[src/rtl/dram_param_if.sv]
// Host-side access bus of the parametrised data RAM: address/control/data in,
// read data and status out.
interface dram_param_if #(
    parameter int unsigned DW = 8,
    parameter int unsigned AW = 7
);
    logic [AW-1:0] address;
    logic          we;
    logic          re;
    logic [DW-1:0] din;
    logic [DW-1:0] dout;
    logic          busy;
    logic          addr_err;
    logic [7:0]    err_cnt;

    // Core-side decode drives the request, reads back data and status
    modport master (
        output address, we, re, din,
        input  dout, busy, addr_err, err_cnt
    );

    // RAM side
    modport slave (
        input  address, we, re, din,
        output dout, busy, addr_err, err_cnt
    );
endinterface

[src/rtl/dram_param.sv]
// Parametrised single-port data RAM behind the register-file window.
// Post-reset clear sweep, out-of-range detection with a saturating error
// counter, and either combinational read (read/modify/write in one cycle) or
// registered write-first read for macro mapping.
module dram_param #(
    parameter int unsigned   DW             = 8,
    parameter int unsigned   AW             = 7,
    parameter int unsigned   DEPTH          = 70,
    parameter int unsigned   READ_MODE      = 0,
    parameter int unsigned   CLEAR_ON_RESET = 1,
    parameter logic [DW-1:0] CLEAR_VALUE    = '0
) (
    input  logic          clk,
    input  logic          reset_n,
    dram_param_if.slave   bus
);

    localparam int unsigned IW      = (DEPTH > 1) ? $clog2(DEPTH) : 1;
    localparam int unsigned CW      = 8;
    localparam logic [AW:0] DEPTH_W = (AW + 1)'(DEPTH);
    localparam logic [IW-1:0] LAST  = IW'(DEPTH - 1);
    localparam logic [CW-1:0] CMAX  = '1;

    typedef enum logic {
        ST_CLEAR = 1'b0,
        ST_READY = 1'b1
    } state_t;

    localparam state_t RST_STATE = (CLEAR_ON_RESET != 0) ? ST_CLEAR : ST_READY;

    state_t          state_q, state_d;
    logic [IW-1:0]   cnt_q, cnt_d;
    logic            busy_q, busy_d;
    logic            addr_err_q, addr_err_d;
    logic [CW-1:0]   err_cnt_q, err_cnt_d;

    logic [DW-1:0]   mem [DEPTH];

    logic            legal_c;
    logic [IW-1:0]   addr_idx_c;
    logic [DW-1:0]   rd_data_c;
    logic            mem_we_c;
    logic [IW-1:0]   mem_waddr_c;
    logic [DW-1:0]   mem_wdata_c;

    // Address decode and raw array read; illegal addresses read as zero
    always_comb begin
        legal_c    = ({1'b0, bus.address} < DEPTH_W);
        addr_idx_c = IW'(bus.address);
        rd_data_c  = legal_c ? mem[addr_idx_c] : '0;
    end

    // Sequencer next state, array write port and error tracking
    always_comb begin
        state_d     = state_q;
        cnt_d       = cnt_q;
        addr_err_d  = 1'b0;
        err_cnt_d   = err_cnt_q;
        mem_we_c    = 1'b0;
        mem_waddr_c = addr_idx_c;
        mem_wdata_c = bus.din;

        unique case (state_q)
            ST_CLEAR: begin
                // reset_n gate keeps the array untouched while reset is held
                mem_we_c    = reset_n;
                mem_waddr_c = cnt_q;
                mem_wdata_c = CLEAR_VALUE;
                if (cnt_q == LAST) begin
                    state_d = ST_READY;
                end else begin
                    cnt_d = cnt_q + IW'(1);
                end
            end
            ST_READY: begin
                // busy_q also covers the first cycle after release without a sweep
                if (!busy_q) begin
                    if (bus.we && legal_c) begin
                        mem_we_c = 1'b1;
                    end
                    if ((bus.we || bus.re) && !legal_c) begin
                        addr_err_d = 1'b1;
                        if (err_cnt_q != CMAX) begin
                            err_cnt_d = err_cnt_q + CW'(1);
                        end
                    end
                end
            end
        endcase

        busy_d = (state_d == ST_CLEAR);
    end

    // Control and status registers
    always_ff @(posedge clk or negedge reset_n) begin
        if (!reset_n) begin
            state_q    <= RST_STATE;
            cnt_q      <= '0;
            busy_q     <= 1'b1;
            addr_err_q <= 1'b0;
            err_cnt_q  <= '0;
        end else begin
            state_q    <= state_d;
            cnt_q      <= cnt_d;
            busy_q     <= busy_d;
            addr_err_q <= addr_err_d;
            err_cnt_q  <= err_cnt_d;
        end
    end

    // Storage array; reset deliberately leaves contents alone
    always_ff @(posedge clk) begin
        if (mem_we_c) begin
            mem[mem_waddr_c] <= mem_wdata_c;
        end
    end

    if (READ_MODE != 0) begin : g_sync_rd
        logic [DW-1:0] dout_q, dout_d;

        // Registered read, write-first on a same-address collision
        always_comb begin
            dout_d = dout_q;
            if (busy_q) begin
                dout_d = '0;
            end else if (bus.re) begin
                if (!legal_c) begin
                    dout_d = '0;
                end else if (bus.we) begin
                    dout_d = bus.din;
                end else begin
                    dout_d = rd_data_c;
                end
            end
        end

        // Read data register
        always_ff @(posedge clk or negedge reset_n) begin
            if (!reset_n) begin
                dout_q <= '0;
            end else begin
                dout_q <= dout_d;
            end
        end

        assign bus.dout = dout_q;
    end else begin : g_async_rd
        // Combinational read shows the pre-edge value, enabling one-cycle RMW
        assign bus.dout = busy_q ? '0 : rd_data_c;
    end

    assign bus.busy     = busy_q;
    assign bus.addr_err = addr_err_q;
    assign bus.err_cnt  = err_cnt_q;

endmodule
[src/flat_wrapper.sv]
// flat-port wrapper written by rule: the top's interface ports become plain ports
module dram_param_flat 
#(
    parameter int unsigned   DW             = 8,
    parameter int unsigned   AW             = 7,
    parameter int unsigned   DEPTH          = 70,
    parameter int unsigned   READ_MODE      = 0,
    parameter int unsigned   CLEAR_ON_RESET = 1,
    parameter logic [DW-1:0] CLEAR_VALUE    = '0
)
  (clk, reset_n, bus_address, bus_we, bus_re, bus_din, bus_dout, bus_busy, bus_addr_err, bus_err_cnt);
  dram_param_if #(.DW(DW), .AW(AW)) bus_i ();
  input  logic clk;
  input  logic reset_n;
  input wire logic [$bits(bus_i.address)-1:0] bus_address;
  input wire logic [$bits(bus_i.we)-1:0] bus_we;
  input wire logic [$bits(bus_i.re)-1:0] bus_re;
  input wire logic [$bits(bus_i.din)-1:0] bus_din;
  output wire logic [$bits(bus_i.dout)-1:0] bus_dout;
  output wire logic [$bits(bus_i.busy)-1:0] bus_busy;
  output wire logic [$bits(bus_i.addr_err)-1:0] bus_addr_err;
  output wire logic [$bits(bus_i.err_cnt)-1:0] bus_err_cnt;
  assign bus_i.address = bus_address;
  assign bus_i.we = bus_we;
  assign bus_i.re = bus_re;
  assign bus_i.din = bus_din;
  assign bus_dout = bus_i.dout;
  assign bus_busy = bus_i.busy;
  assign bus_addr_err = bus_i.addr_err;
  assign bus_err_cnt = bus_i.err_cnt;
  dram_param #(.DW(DW), .AW(AW), .DEPTH(DEPTH), .READ_MODE(READ_MODE), .CLEAR_ON_RESET(CLEAR_ON_RESET), .CLEAR_VALUE(CLEAR_VALUE)) u_core (.clk(clk), .reset_n(reset_n), .bus(bus_i));
endmodule
[config.mk]
export PLATFORM = asap7
export DESIGN_NAME = dram_param_flat
export DESIGN_NICKNAME = d
export VERILOG_FILES = /design/src/rtl/dram_param_if.sv /design/src/rtl/dram_param.sv /design/src/flat_wrapper.sv
export SDC_FILE = /design/constraint.sdc
export NUM_CORES = 1
export LEC_CHECK = 0
export ABC_AREA = 0
export BUFFER_PORTS_ARGS = -buffer_cell BUFx2_ASAP7_75t_R
export CAP_MARGIN = 20
export CORE_MARGIN = 2
export CORE_UTILIZATION = 35
export CORNER = WC
export CTS_CLUSTER_SIZE = 30
export DETAILED_ROUTE_END_ITERATION = 10
export GPL_TIMING_DRIVEN = 0
export PLACE_DENSITY = 0.56
export SYNTH_ARGS = -nofsm -noshare
export SYNTH_HDL_FRONTEND = slang
export SYNTH_SLANG_ARGS = --single-unit
export TNS_END_PERCENT = 50
[constraint.sdc]
# times in ps, capacitances in fF
create_clock -name clk -period 590 [get_ports clk]
set_clock_uncertainty 20 [all_clocks]
set_input_delay 118 -clock clk [delete_from_list [all_inputs] [get_ports clk]]
set_output_delay 118 -clock clk [all_outputs]
set_load 2 [all_outputs]
==> results.txt, run 1 <==
- Quantity of I/O buffers inserted on ports: 34
- Total power for the finished layout comes to 1.913 mW.
- Setup violations remaining at the end of the flow were counted as 8.
- The number of hold violations in the final report was 0.
- Final core utilization: 38.28%
- Share of final-layout standard cells stronger than drive strength 1: 43.07%
- The run finished, with violations left.
- Sinks on the clock net: 578
- The setup path with the least slack is of type in -> out.
* Detailed placer's ending HPWL: 8.851 mm
- At the worst endpoint, the required time is 452 ps.
- The number of cells on the worst reg-to-reg path is 9.
- Counting buffers and inverters, the worst setup path is 9 cells deep.
* Leftover overflow at the end of global routing: 0
* Count of state elements after synthesis: 578
- Along the worst path, the maximum fanout reaches 10.
* Slowest cell on the critical path: OR4x1_ASAP7_75t_R
- At the end of routability-driven placement, the weighted congestion stood at 0.6047.
- In this run the worst hold path is classified as in -> async.
- Placeable core region: 1198 um^2
- Post-synthesis instance area: 422.1 um^2
- Count of vias placed by the detailed router: 28930
- The final layout contains routed wiring with a total length of 12.13 mm.
- Number of detailed-routing iterations run before antenna repair: 6
* Failing checks: negative setup slack
- Slowest stage delay, CP: 72 ps
- Clock network power share: 40.3%
- In this run the number of H-tree levels came out at 2.
- The number of pins exceeding their max-slew limit in the final report was 0.
- Clock tree root driver cell: BUFx8_ASAP7_75t_R
* Number of standard-cell rows in the floorplan: 128
* First-pass GRT wire length: 16.72 mm
- The area growth from synthesis to layout is 8.656%.
* Routed wl M3: 5.762 mm
* Routed wire length on M4: 874 um
- Global routing consumed, over all layers together, 9.410% of the routing resources.
- Once placement finished, the instance area stood at 436.7 um^2.
- Max Buffers Root-to-Sink: 3
- Net count of the finished layout: 3250
- DRC: 0
* Launching instance or port of the critical path: bus_address[0]
- The routed design could run at a clock period as short as 705.7 ps.
- Entering global routing, the biggest net connects 23 pins.
- Sequential Power Share: 48.9%
- The via count of the first global-routing pass is 24190.
- Net switching power: 0.4721 mW
* Synth unique cells: 34
- After clock tree synthesis, the clock-pin slew on the worst setup and hold paths is 25 ps.
* Reg2Reg Setup Slack: 11 ps
- Yosys synthesis warning count: 1
- Power spread over the standard cell area amounts to 4172 nW/um^2.
- STA classifies the critical path endpoint as a primary output.
- The worst path uses 119.6% of the clock period.
- At the pin with the least slew margin, the transition time is 137.5 ps.
- After layout, the worst setup slack is -115.7 ps.
* Cell leakage power: 6191 nW
- Final Instance Area: 458.6 um^2
* Endpoint of the lowest-slack register-to-register path: u_core.mem[42][6]
- TritonCTS created 37 clock buffers.
- The worst pin sits at a relative slew slack of 57.04%.
* Routed wirelength normalized by instance count: 3.388 um
- Part of the power in combinational logic: 10.8%
* Effective utilization at floorplan: 35.23%
- Most common library cell in the layout ignoring fill and taps: NAND2x1_ASAP7_75t_R
- VDD sags by at most 1.972 mV.
- Average footprint of a synthesized cell: 0.1359 um^2
- The internal power of the cells totals 1.435 mW.
- Grouping stages by cell kind, the critical path spends the most delay in buffers and inverters.
* Die height: 38.73 um
- Routed length on M2: 5.237 mm
* Top library cells by usage in the layout, fill and taps aside: 780 x NAND2x1_ASAP7_75t_R, 591 x OA21x2_ASAP7_75t_R, 560 x DFFHQNx1_ASAP7_75t_R, 168 x OA211x2_ASAP7_75t_R, 164 x BUFx2_ASAP7_75t_R
- Switching power share of the total: 24.67%
* Sequential area share after synthesis: 40.30%
- The worst register-to-register path begins at u_core.state_q.
- Die width: 38.73 um
- Together, buffers and inverters on the worst path number 4.
- Boundary pin count: 37
- Number of routed nets with antenna violations: 0
- The worst setup path is launched from an input port.
- The tool flagged a number of max-cap violations equal to 0.
- First-iteration detailed-routing DRC count: 589
- Setup repair after global routing missed its margin: true
- Critical path cell sequence: BUFx12f, BUFx4f, BUFx3, NAND2x1, AO33x2, OR4x1, AND4x1, AO32x1, BUFx3
* Total Die Area: 1500 um^2
- In the routed layout, each cell is associated on average with a via count of 8.078.
* Synthesized netlist cell count: 3106
* Data arrival at the endpoint of the critical path: 568 ps
* Maximum clock frequency: 1417 MHz
- CTS tree: built
- Clock latency at the later pin of the worst-skew pair: 146 ps
* Cell with the most instances on the worst path: BUFx3_ASAP7_75t_R
- The number of antenna diodes in the final layout is 0.
- Worst Setup EP: bus_dout[7]
==> power groups by stage <==
stage	logic, mW	registers, mW	clock network [mW]
detailed placement	0.195	0.961	0
CTS	0.203	0.936	0.778
global placement	0.194	0.962	0
global route	0.213	0.937	0.806
floorplan	0.159	0.959	0
finish	0.206	0.936	0.771
==> cells by family (layout without fill, tap and decap cells) <==
kind of cell | count (synthesis) | count (layout) | synth area share, %
AOI/OAI and AO/OA | 958 | 958 | 24.78
xor gates and xnor gates | 11 | 11 | 0.4180
DFF | 578 | 578 | 40.30
and+or+nand+nor | 1059 | 1059 | 22.45
other | 1 | 18 | 0.01036
buffers and inverters | 499 | 636 | 12.03
==> per-layer routing <==
metal	part of all wire, %	vias to the layer above	track usage (%)
M7	0	-	0
M1	-	10640	-
M4	7.2	170	1.866
M3	47	1372	18.83
M6	0.033	0	0
M2	43	16740	23.50
M5	2.1	6	1.422
==> how the worst min path moves through the flow <==
| stage | startpoint | endpoint | slack [ps] | cells after the start |
|---|---|---|---|---|
| floorplan | reset_n | u_core.bus.busy | 55 | 0 |
| global placement | u_core.bus.err_cnt[0] | u_core.bus.err_cnt[0] | 71 | 1 |
| detailed placement | u_core.bus.err_cnt[0] | u_core.bus.err_cnt[0] | 70 | 1 |
| CTS | reset_n | u_core.bus.busy | 7 | 4 |
| global route | reset_n | u_core.bus.busy | 6 | 4 |
| finish | reset_n | u_core.bus.busy | 18 | 4 |
==> worst register-to-register path, delay by kind of cell (launching register included) <==
| family | cells | stage delay (ps) |
|---|---|---|
| buffers and inverters | 4 | 204 |
| AND/OR/NAND/NOR | 3 | 145 |
| AO/OA/AOI/OAI | 2 | 98 |
| flip-flops | 1 | 91 |
==> stage by stage <==
stage / instances / setup slack [ps] / setup TNS, ps / hold slack [ps]
after floorplan: 3123 / -10.86 / -86.48 / 55.16
after global placement: 3478 / -229.0 / -14661 / 70.66
after detailed placement: 3478 / -229.9 / -15096 / 70.30
after CTS: 3572 / -120.7 / -879.2 / 7.098
after global routing: 3581 / -125.8 / -939.7 / 6.082
final: 3581 / -115.7 / -877.8 / 18.32
==> state kept, by name, summed over array words and instances (netlist names) <==
name / cells
u_core.bus.addr_err: 1
u_core.bus.busy: 1
u_core.bus.err_cnt: 8
u_core.cnt_q: 7
u_core.mem: 560
u_core.state_q: 1
==> area by class of cell <==
type,count,area [um^2]
Timing Repair Buffer,78,6.051
Inverter,169,7.567
Tie cell,18,0.7873
Multi-Input combinational cell,2028,201.5
Fill cell,5707,739.5
Clock inverter,12,2.070
Clock buffer,56,14.54
Tap cell,321,9.360
Buffer,321,46.67
Sequential cell,578,170.1
==> cells in the mapped netlist, drive strengths merged <==
master	count	area, um^2
AND2	57	5.045
NAND2	780	68.23
INV	169	7.421
OR2	67	5.890
BUF	330	43.38
NOR2	5	0.4374
AND4	10	1.021
AO21	43	3.762
OA21	591	60.32
AO22	8	1.050
AOI21	22	2.566
AO221	24	3.499
XNOR2	11	1.764
OR5	1	0.1166
OR3	4	0.3499
OA211	168	19.60
TIEHI	1	0.04374
AO33	17	2.479
DFFASRHQN	18	6.823
AOI22	1	0.1458
AND3	16	1.400
AO32	13	1.516
DFFHQN	560	163.3
OAI21	47	5.482
AOI211	24	4.199
OR4	119	12.26
==> repair_timing <==
action | in CTS | in global routing
resized for setup | 93 | 11
hold buffers | 4 | 0
endpoints found under the setup margin | 133 | 58
hold endpoints to repair | 18 | 0
setup buffers | 29 | 7
cloned | 2 | 2
pin swaps | 58 | 32
Note: power is estimated with default switching activity, not from simulation.
==> run 2, diff against run 1 <==
--- a/config.mk
+++ b/config.mk
@@ -8,12 +8,11 @@
 export ABC_AREA = 0
 export BUFFER_PORTS_ARGS = -buffer_cell BUFx2_ASAP7_75t_R
 export CAP_MARGIN = 20
-export CORE_MARGIN = 2
+export CORE_MARGIN = 1.5
 export CORE_UTILIZATION = 35
 export CORNER = WC
 export CTS_CLUSTER_SIZE = 30
 export DETAILED_ROUTE_END_ITERATION = 10
-export GPL_TIMING_DRIVEN = 0
 export PLACE_DENSITY = 0.56
 export SYNTH_ARGS = -nofsm -noshare
 export SYNTH_HDL_FRONTEND = slang
==> results.txt, run 2 (synthesis gave the netlist of run 1 again) <==
* Status: finished, violations left
- The checks that failed: negative setup slack.
- Max reg flops: 560
- Part of the cycle the worst path needs: 116.9%
- Once placement finished, the instance area stood at 420.1 um^2.
* Classification of the worst setup path: in -> out
- In this run the most used layer during global routing was M2.
- In this run the critical register-to-register path is launched from u_core.state_q.
- Setup repair after global routing could not meet its margin everywhere.
- The routed design could run at a clock period as short as 689.9 ps.
* Post-route worst hold slack: 14.07 ps
- Sinks on the clock net: 578
- The floorplan step set the die width to 37.73 um.
- In this run the number of H-tree levels came out at 2.
- Routed length on M2: 4.317 mm
* Placed cell count: 3401
- M3 routing resource usage after global routing: 15.40%
* Effective utilization at floorplan: 35.23%
* Max Cap Violations: 0
- Summed over all layers, the global routing overflow is 0.
* Maximum net fanout on the critical path: 17
- GRT M2 Usage: 20.58%
- Via count of the first global-routing pass: 23030
- Maximum clock frequency: 1449 MHz
- Multi-input combinational cell area: 201.6 um^2
- Global routing used 1.569% of the available M4 tracks.
- Number of standard-cell rows in the floorplan: 128
- At the end of the flow, the number of nets in the layout was 3163.
- The floorplan step defined a core boundary enclosing 1198 um^2.
- DRC: 0
* Final Power: 1.839 mW
* Vias per cell: 7.831
- Clock-pin slew of the registers on the worst-case setup and hold paths: 23 ps
- Summed over all layers, the routed wires come to 9.714 mm.
- Hold/Removal Path Class: in -> async
* Normalized max-slew margin: 55.81%
- Number of detailed-routing iterations run before antenna repair: 5
- In the layout the commonest cells are 780 x NAND2x1_ASAP7_75t_R, 591 x OA21x2_ASAP7_75t_R, 560 x DFFHQNx1_ASAP7_75t_R, 168 x OA211x2_ASAP7_75t_R, 165 x INVx1_ASAP7_75t_R.
- Slowest cell on the critical path: OR4x2_ASAP7_75t_R
* Most common library cell in the layout ignoring fill and taps: NAND2x1_ASAP7_75t_R
- CTS Buf Count: 36
- Once routing completed, OpenROAD measured the worst setup slack at -99.90 ps.
* Max Buffers Root-to-Sink: 3
- Tracing the worst setup path back leads to its startpoint at bus_address[0].
- Setup violations remaining at the end of the flow were counted as 8.
- Final cell count without fillers: 3491
- Clock latency on the worst-skew pair, taken at its later pin, is 141 ps.
- The first global-routing pass estimated 14.19 mm of wire.
- Boundary pin count: 37
- Post-place setup slack: -125.8 ps
- Setup Total Neg Slack: -776.5 ps
- Total Die Area: 1423 um^2
- Required time reported for the critical path endpoint: 452 ps
* Count of vias placed by the detailed router: 27340
- Quantity of I/O buffers inserted on ports: 36
- At the pin with the least slew margin, the transition time is 141.4 ps.
- In this design, the stage delay of the slowest critical-path cell is 66 ps.
- Entering global routing, the biggest net connects 33 pins.
* Sequential cell area: 170.1 um^2
* Detailed placer's ending HPWL: 6.447 mm
* Reg2Reg Setup Slack: 27 ps
- Routed wirelength normalized by instance count: 2.783 um
- Most flop-heavy register: u_core.mem
- VDD sags by at most 2.097 mV.
* Share of final-layout standard cells stronger than drive strength 1: 41.36%
- Number of routed nets with antenna violations: 0
* # fillers: 5607
* Data arrival at the endpoint of the critical path: 552 ps
- In this run the static leakage power is 5575 nW.
* Clock tree root driver cell: BUFx8_ASAP7_75t_R
* Area growth from synthesis to layout: 4.110%
* Die height: 37.73 um
- In the detailed route, the total length drawn on M3 is 4.567 mm.
- In this run, the number of DRC markers left after iteration 0 of detailed routing was 573.
* Kind of launch point of the worst setup path: input port
* Last weighted congestion value of the routability-driven placer: 0.5817
- With fillers left out, the area of the finished cells amounts to 439.4 um^2.
- The number of pins exceeding their max-slew limit in the final report came to 0.
- In this run the power density over the cells is 4184 nW/um^2.
- Number of diodes: 0
- Cell with the most instances on the worst path: BUFx12f_ASAP7_75t_R
- The worst setup path is captured at a primary output.
- TritonCTS built the clock tree.
* Overall routing resource usage: 7.958%
- Wire segments on M4 add up to 667 um in the final route.
- For this run, the share of the core covered by cells in the final layout is 36.68%.
- Critical path cell sequence: BUFx16f, BUFx12f, BUFx12f, NAND2x1, OA211x2, OA21x2, OR4x2, AND4x1, AO32x1, BUFx3
- Hold Violations, Final: 0
run 2: changes by cell type in the layout (fill, tap and decap cells not counted), sizes merged:
cell	delta
BUF	-87
CKINVDC	-2
INV	-2
AND2	+1
run 2: power by group:
| part | leakage, nW | switching [mW] | total [mW] | internal, mW |
|---|---|---|---|---|
| clock network | 298 | 0.332 | 0.707 | 0.375 |
| registers | 1840 | 0.0245 | 0.936 | 0.910 |
| logic | 3430 | 0.0839 | 0.195 | 0.108 |
run 2: final timing paths:
kind,cells past startpoint,endpoint
worst min register to register,1,u_core.bus.err_cnt[0]
max in group asynchronous,2,u_core.bus.busy
min in group clk,3,u_core.mem[3][3]
worst min-delay path,2,u_core.bus.err_cnt[2]
worst max-delay path,10,bus_dout[1]
worst max register to register,8,u_core.mem[17][6]
run 2: final cells by class:
cell class / count / share of cell area (%)
clock buffers: 57 / 3.086
clock inverters: 7 / 0.2157
inverters: 169 / 1.732
multi-input cells: 2029 / 45.87
flip-flops and latches: 578 / 38.71
well taps: 321 / 2.130
tie cells: 18 / 0.1792
repair buffers: 311 / 8.049
repair inverters: 1 / 0.02654
run 2: timing repair:
| item | CTS | global route |
|---|---|---|
| pin swaps | 19 | 21 |
| hold buffers | 0 | 0 |
| setup buffers | 11 | 9 |
| endpoints found under the setup margin | 8 | 8 |
| cloned | 6 | 0 |
| gates resized for setup | 55 | 9 |
run 2: worst max-delay path: cells and delay by family:
kind	cells	cell delay, ps
AND/OR/NAND/NOR	3	107
AO/OA/AOI/OAI	3	158
buffers and inverters	4	139
run 2: routing by layer:
layer	vias up	part of all wire, %
M7	-	0
M6	0	0
M5	0	1.7
M4	110	6.9
M3	1073	47
M2	15690	44
M1	10470	-
==> run 3, diff against run 2 <==
--- a/config.mk
+++ b/config.mk
@@ -13,7 +13,8 @@
 export CORNER = WC
 export CTS_CLUSTER_SIZE = 30
 export DETAILED_ROUTE_END_ITERATION = 10
-export PLACE_DENSITY = 0.56
+export MAX_ROUTING_LAYER = M5
+export PLACE_DENSITY = 0.55
 export SYNTH_ARGS = -nofsm -noshare
 export SYNTH_HDL_FRONTEND = slang
 export SYNTH_SLANG_ARGS = --single-unit
==> constraint.sdc (replaced) <==
# times in ps, capacitances in fF
create_clock -name clk -period 820 [get_ports clk]
set_clock_uncertainty 20 [all_clocks]
set_input_delay 164 -clock clk [delete_from_list [all_inputs] [get_ports clk]]
set_output_delay 164 -clock clk [all_outputs]
set_load 2 [all_outputs]
==> results.txt, run 3 (synthesis gave the netlist of run 1 again) <==
* Status: complete, no violations
- CTS Buf Count: 37
- Placed cell count: 3308
- The worst setup path is of the in -> out kind.
- Global routing consumed, over all layers together, 10.16% of the routing resources.
* Cell with the most instances on the worst path: BUFx12f_ASAP7_75t_R
* Slowest stage delay, CP: 69 ps
- In the final layout, the multi-input gates occupy 201.3 um^2.
* Number of routed nets with antenna violations: 0
- Data arrival at the endpoint of the critical path: 626 ps
- Clock latency at the later pin of the worst-skew pair: 139 ps
- The library cell used most frequently in the layout, excluding fill and tap cells, is NAND2x1_ASAP7_75t_R.
- CTS tree: built
* Maximum clock frequency: 1235 MHz
- In the routed design, unresolved DRC markers number 0.
- The detailed router finished its first iteration with 468 violations.
- During placement, the flow inserted port buffers numbering 36.
- After layout, the design draws a total of 1.363 mW.
- Setup repair after global routing missed its margin: false
* Max Transition Viols Final: 0
- CTS placed an instance of BUFx8_ASAP7_75t_R at the clock tree root.
- Total Wirelength: 9.596 mm
- Max Buffers Root-to-Sink: 3
- Top library cells by usage in the layout, fill and taps aside: 780 x NAND2x1_ASAP7_75t_R, 591 x OA21x2_ASAP7_75t_R, 560 x DFFHQNx1_ASAP7_75t_R, 168 x OA211x2_ASAP7_75t_R, 166 x INVx1_ASAP7_75t_R
- STA classifies the critical path endpoint as a primary output.
* Required time reported for the critical path endpoint: 636 ps
* First-pass GRT wire length: 14.01 mm
- Placeable core region: 1198 um^2
- Die height: 37.73 um
- The die covers 1423 um^2.
* Via count of the first global-routing pass: 23060
- Most flop-heavy register: u_core.mem
- Maximum net fanout on the critical path: 24
* Max reg flops: 560
- For this run, the post-layout net count is 3068.
- In this run the power density over the cells is 3196 nW/um^2.
- Final cell count without fillers: 3397
* Routed wirelength normalized by instance count: 2.825 um
- In the final layout, the share of cells above drive strength 1 is 39.27%.
* Detailed placer's ending HPWL: 6.331 mm
- Number of levels the H-tree was split into: 2
- The total overflow left after global routing is 0.
- On the critical path, the stage with the largest delay is an instance of OR4x1_ASAP7_75t_R.
- In this run the static leakage power is 5147 nW.
* Clock-pin slew of the registers on the worst-case setup and hold paths: 27 ps
- Hold Violations, Final: 0
- Measured along the x axis, the die boundary spans 37.73 um.
* # fillers: 5549
* Critical path cell sequence: BUFx12f, BUFx12f, BUFx12f, NAND2x1, AO33x2, OR4x1, AND4x1, AO32x1, BUFx3
- Area growth from synthesis to layout: 1.064%
* Sequential cell area: 170.1 um^2
- For the pin with the worst max-slew slack, the measured transition is 227.4 ps.
- STA classifies the critical path startpoint as an input port.
- Summing over every cut layer, the via total after detailed routing is 26610.
- Max Cap Violations: 0
* Hold/Removal Path Class: in -> async
* Boundary pin count: 37
* Sinks on the clock net: 578
- Number of standard-cell rows in the floorplan: 128
* Final core utilization: 35.60%
- Setup violations remaining at the end of the flow were counted as 0.
* Number of detailed-routing iterations run before antenna repair: 4
- Routability-driven placement finished with a final weighted congestion of 0.6397.
- Effective utilization at floorplan: 35.23%
* Part of the cycle the worst path needs: 98.76%
- In the routed layout, each cell is associated on average with a via count of 7.832.
- Normalized max-slew margin: 28.94%
- Counting I/O delays and the setup requirement, the final critical path takes 809.8 ps.
- VDD sags by at most 1.608 mV.
* Pin count of the biggest net entering global routing: 46
- Number of diodes: 0
==> run 3: area by class of cell <==
cell class	instances	area share [%]
tap	321	2.194
multi-input combinational	2028	47.18
inverter	169	1.774
tie	18	0.1846
timing repair buffer	215	4.881
clock inverter	9	0.2871
sequential	578	39.88
clock buffer	57	3.572
timing repair inverter	2	0.04443
==> run 3: final timing paths <==
path	to	start	slack, ps	cells after the start
max in group asynchronous	u_core.bus.busy	reset_n	643	2
worst max-delay path	bus_dout[7]	bus_address[0]	10	9
worst max register to register	u_core.mem[31][4]	u_core.state_q	153	8
min in group clk	u_core.bus.err_cnt[0]	u_core.bus.err_cnt[0]	70	1
worst min register to register	u_core.bus.err_cnt[0]	u_core.bus.err_cnt[0]	70	1
worst min-delay path	u_core.state_q	reset_n	57	2
==> run 3: repair_timing <==
| action | 4_1_cts | 5_1_grt |
|---|---|---|
| setup buffers | 0 | 17 |
| gates resized for setup | 1 | 48 |
| pin swaps | 0 | 5 |
| gates cloned | 0 | 6 |
| hold buffers | 0 | 0 |
| endpoints found under the setup margin | 3 | 8 |
==> run 3: critical path: cells and delay by family <==
family	cells	cell delay (ps)
and+or+nand+nor	3	126
buffers and inverters	4	148
AOI/OAI and AO/OA	2	132
==> run 3: routing by layer <==
layer	vias up	global-route usage [%]	wire length, um
M7	-	-	0
M4	125	1.356	536
M6	0	-	0
M5	0	1.327	200
M1	10280	-	-
M3	887	15.77	4646
M2	15320	19.42	4213
==> run 3: per-stage QoR <==
stage | TNS [ps] | setup WS [ps] | hold WS [ps] | instance area [um^2]
6_report | 0 | 10.18 | 57.22 | 426.6
5_1_grt | 0 | 0.7448 | 55.78 | 426.6
4_1_cts | 0 | 5.406 | 51.09 | 422.6
3_5_place_dp | -7.781 | -3.938 | 71.20 | 406.1
3_3_place_gp | -21.53 | -7.016 | 69.49 | 406.1
2_1_floorplan | 0 | 67.50 | 65.38 | 422.8
==> run 3: power breakdown <==
group	switching [mW]	total, mW	internal, mW
Combinational	0.0580	0.134	0.0735
Sequential	0.0179	0.674	0.655
Clock	0.245	0.555	0.309
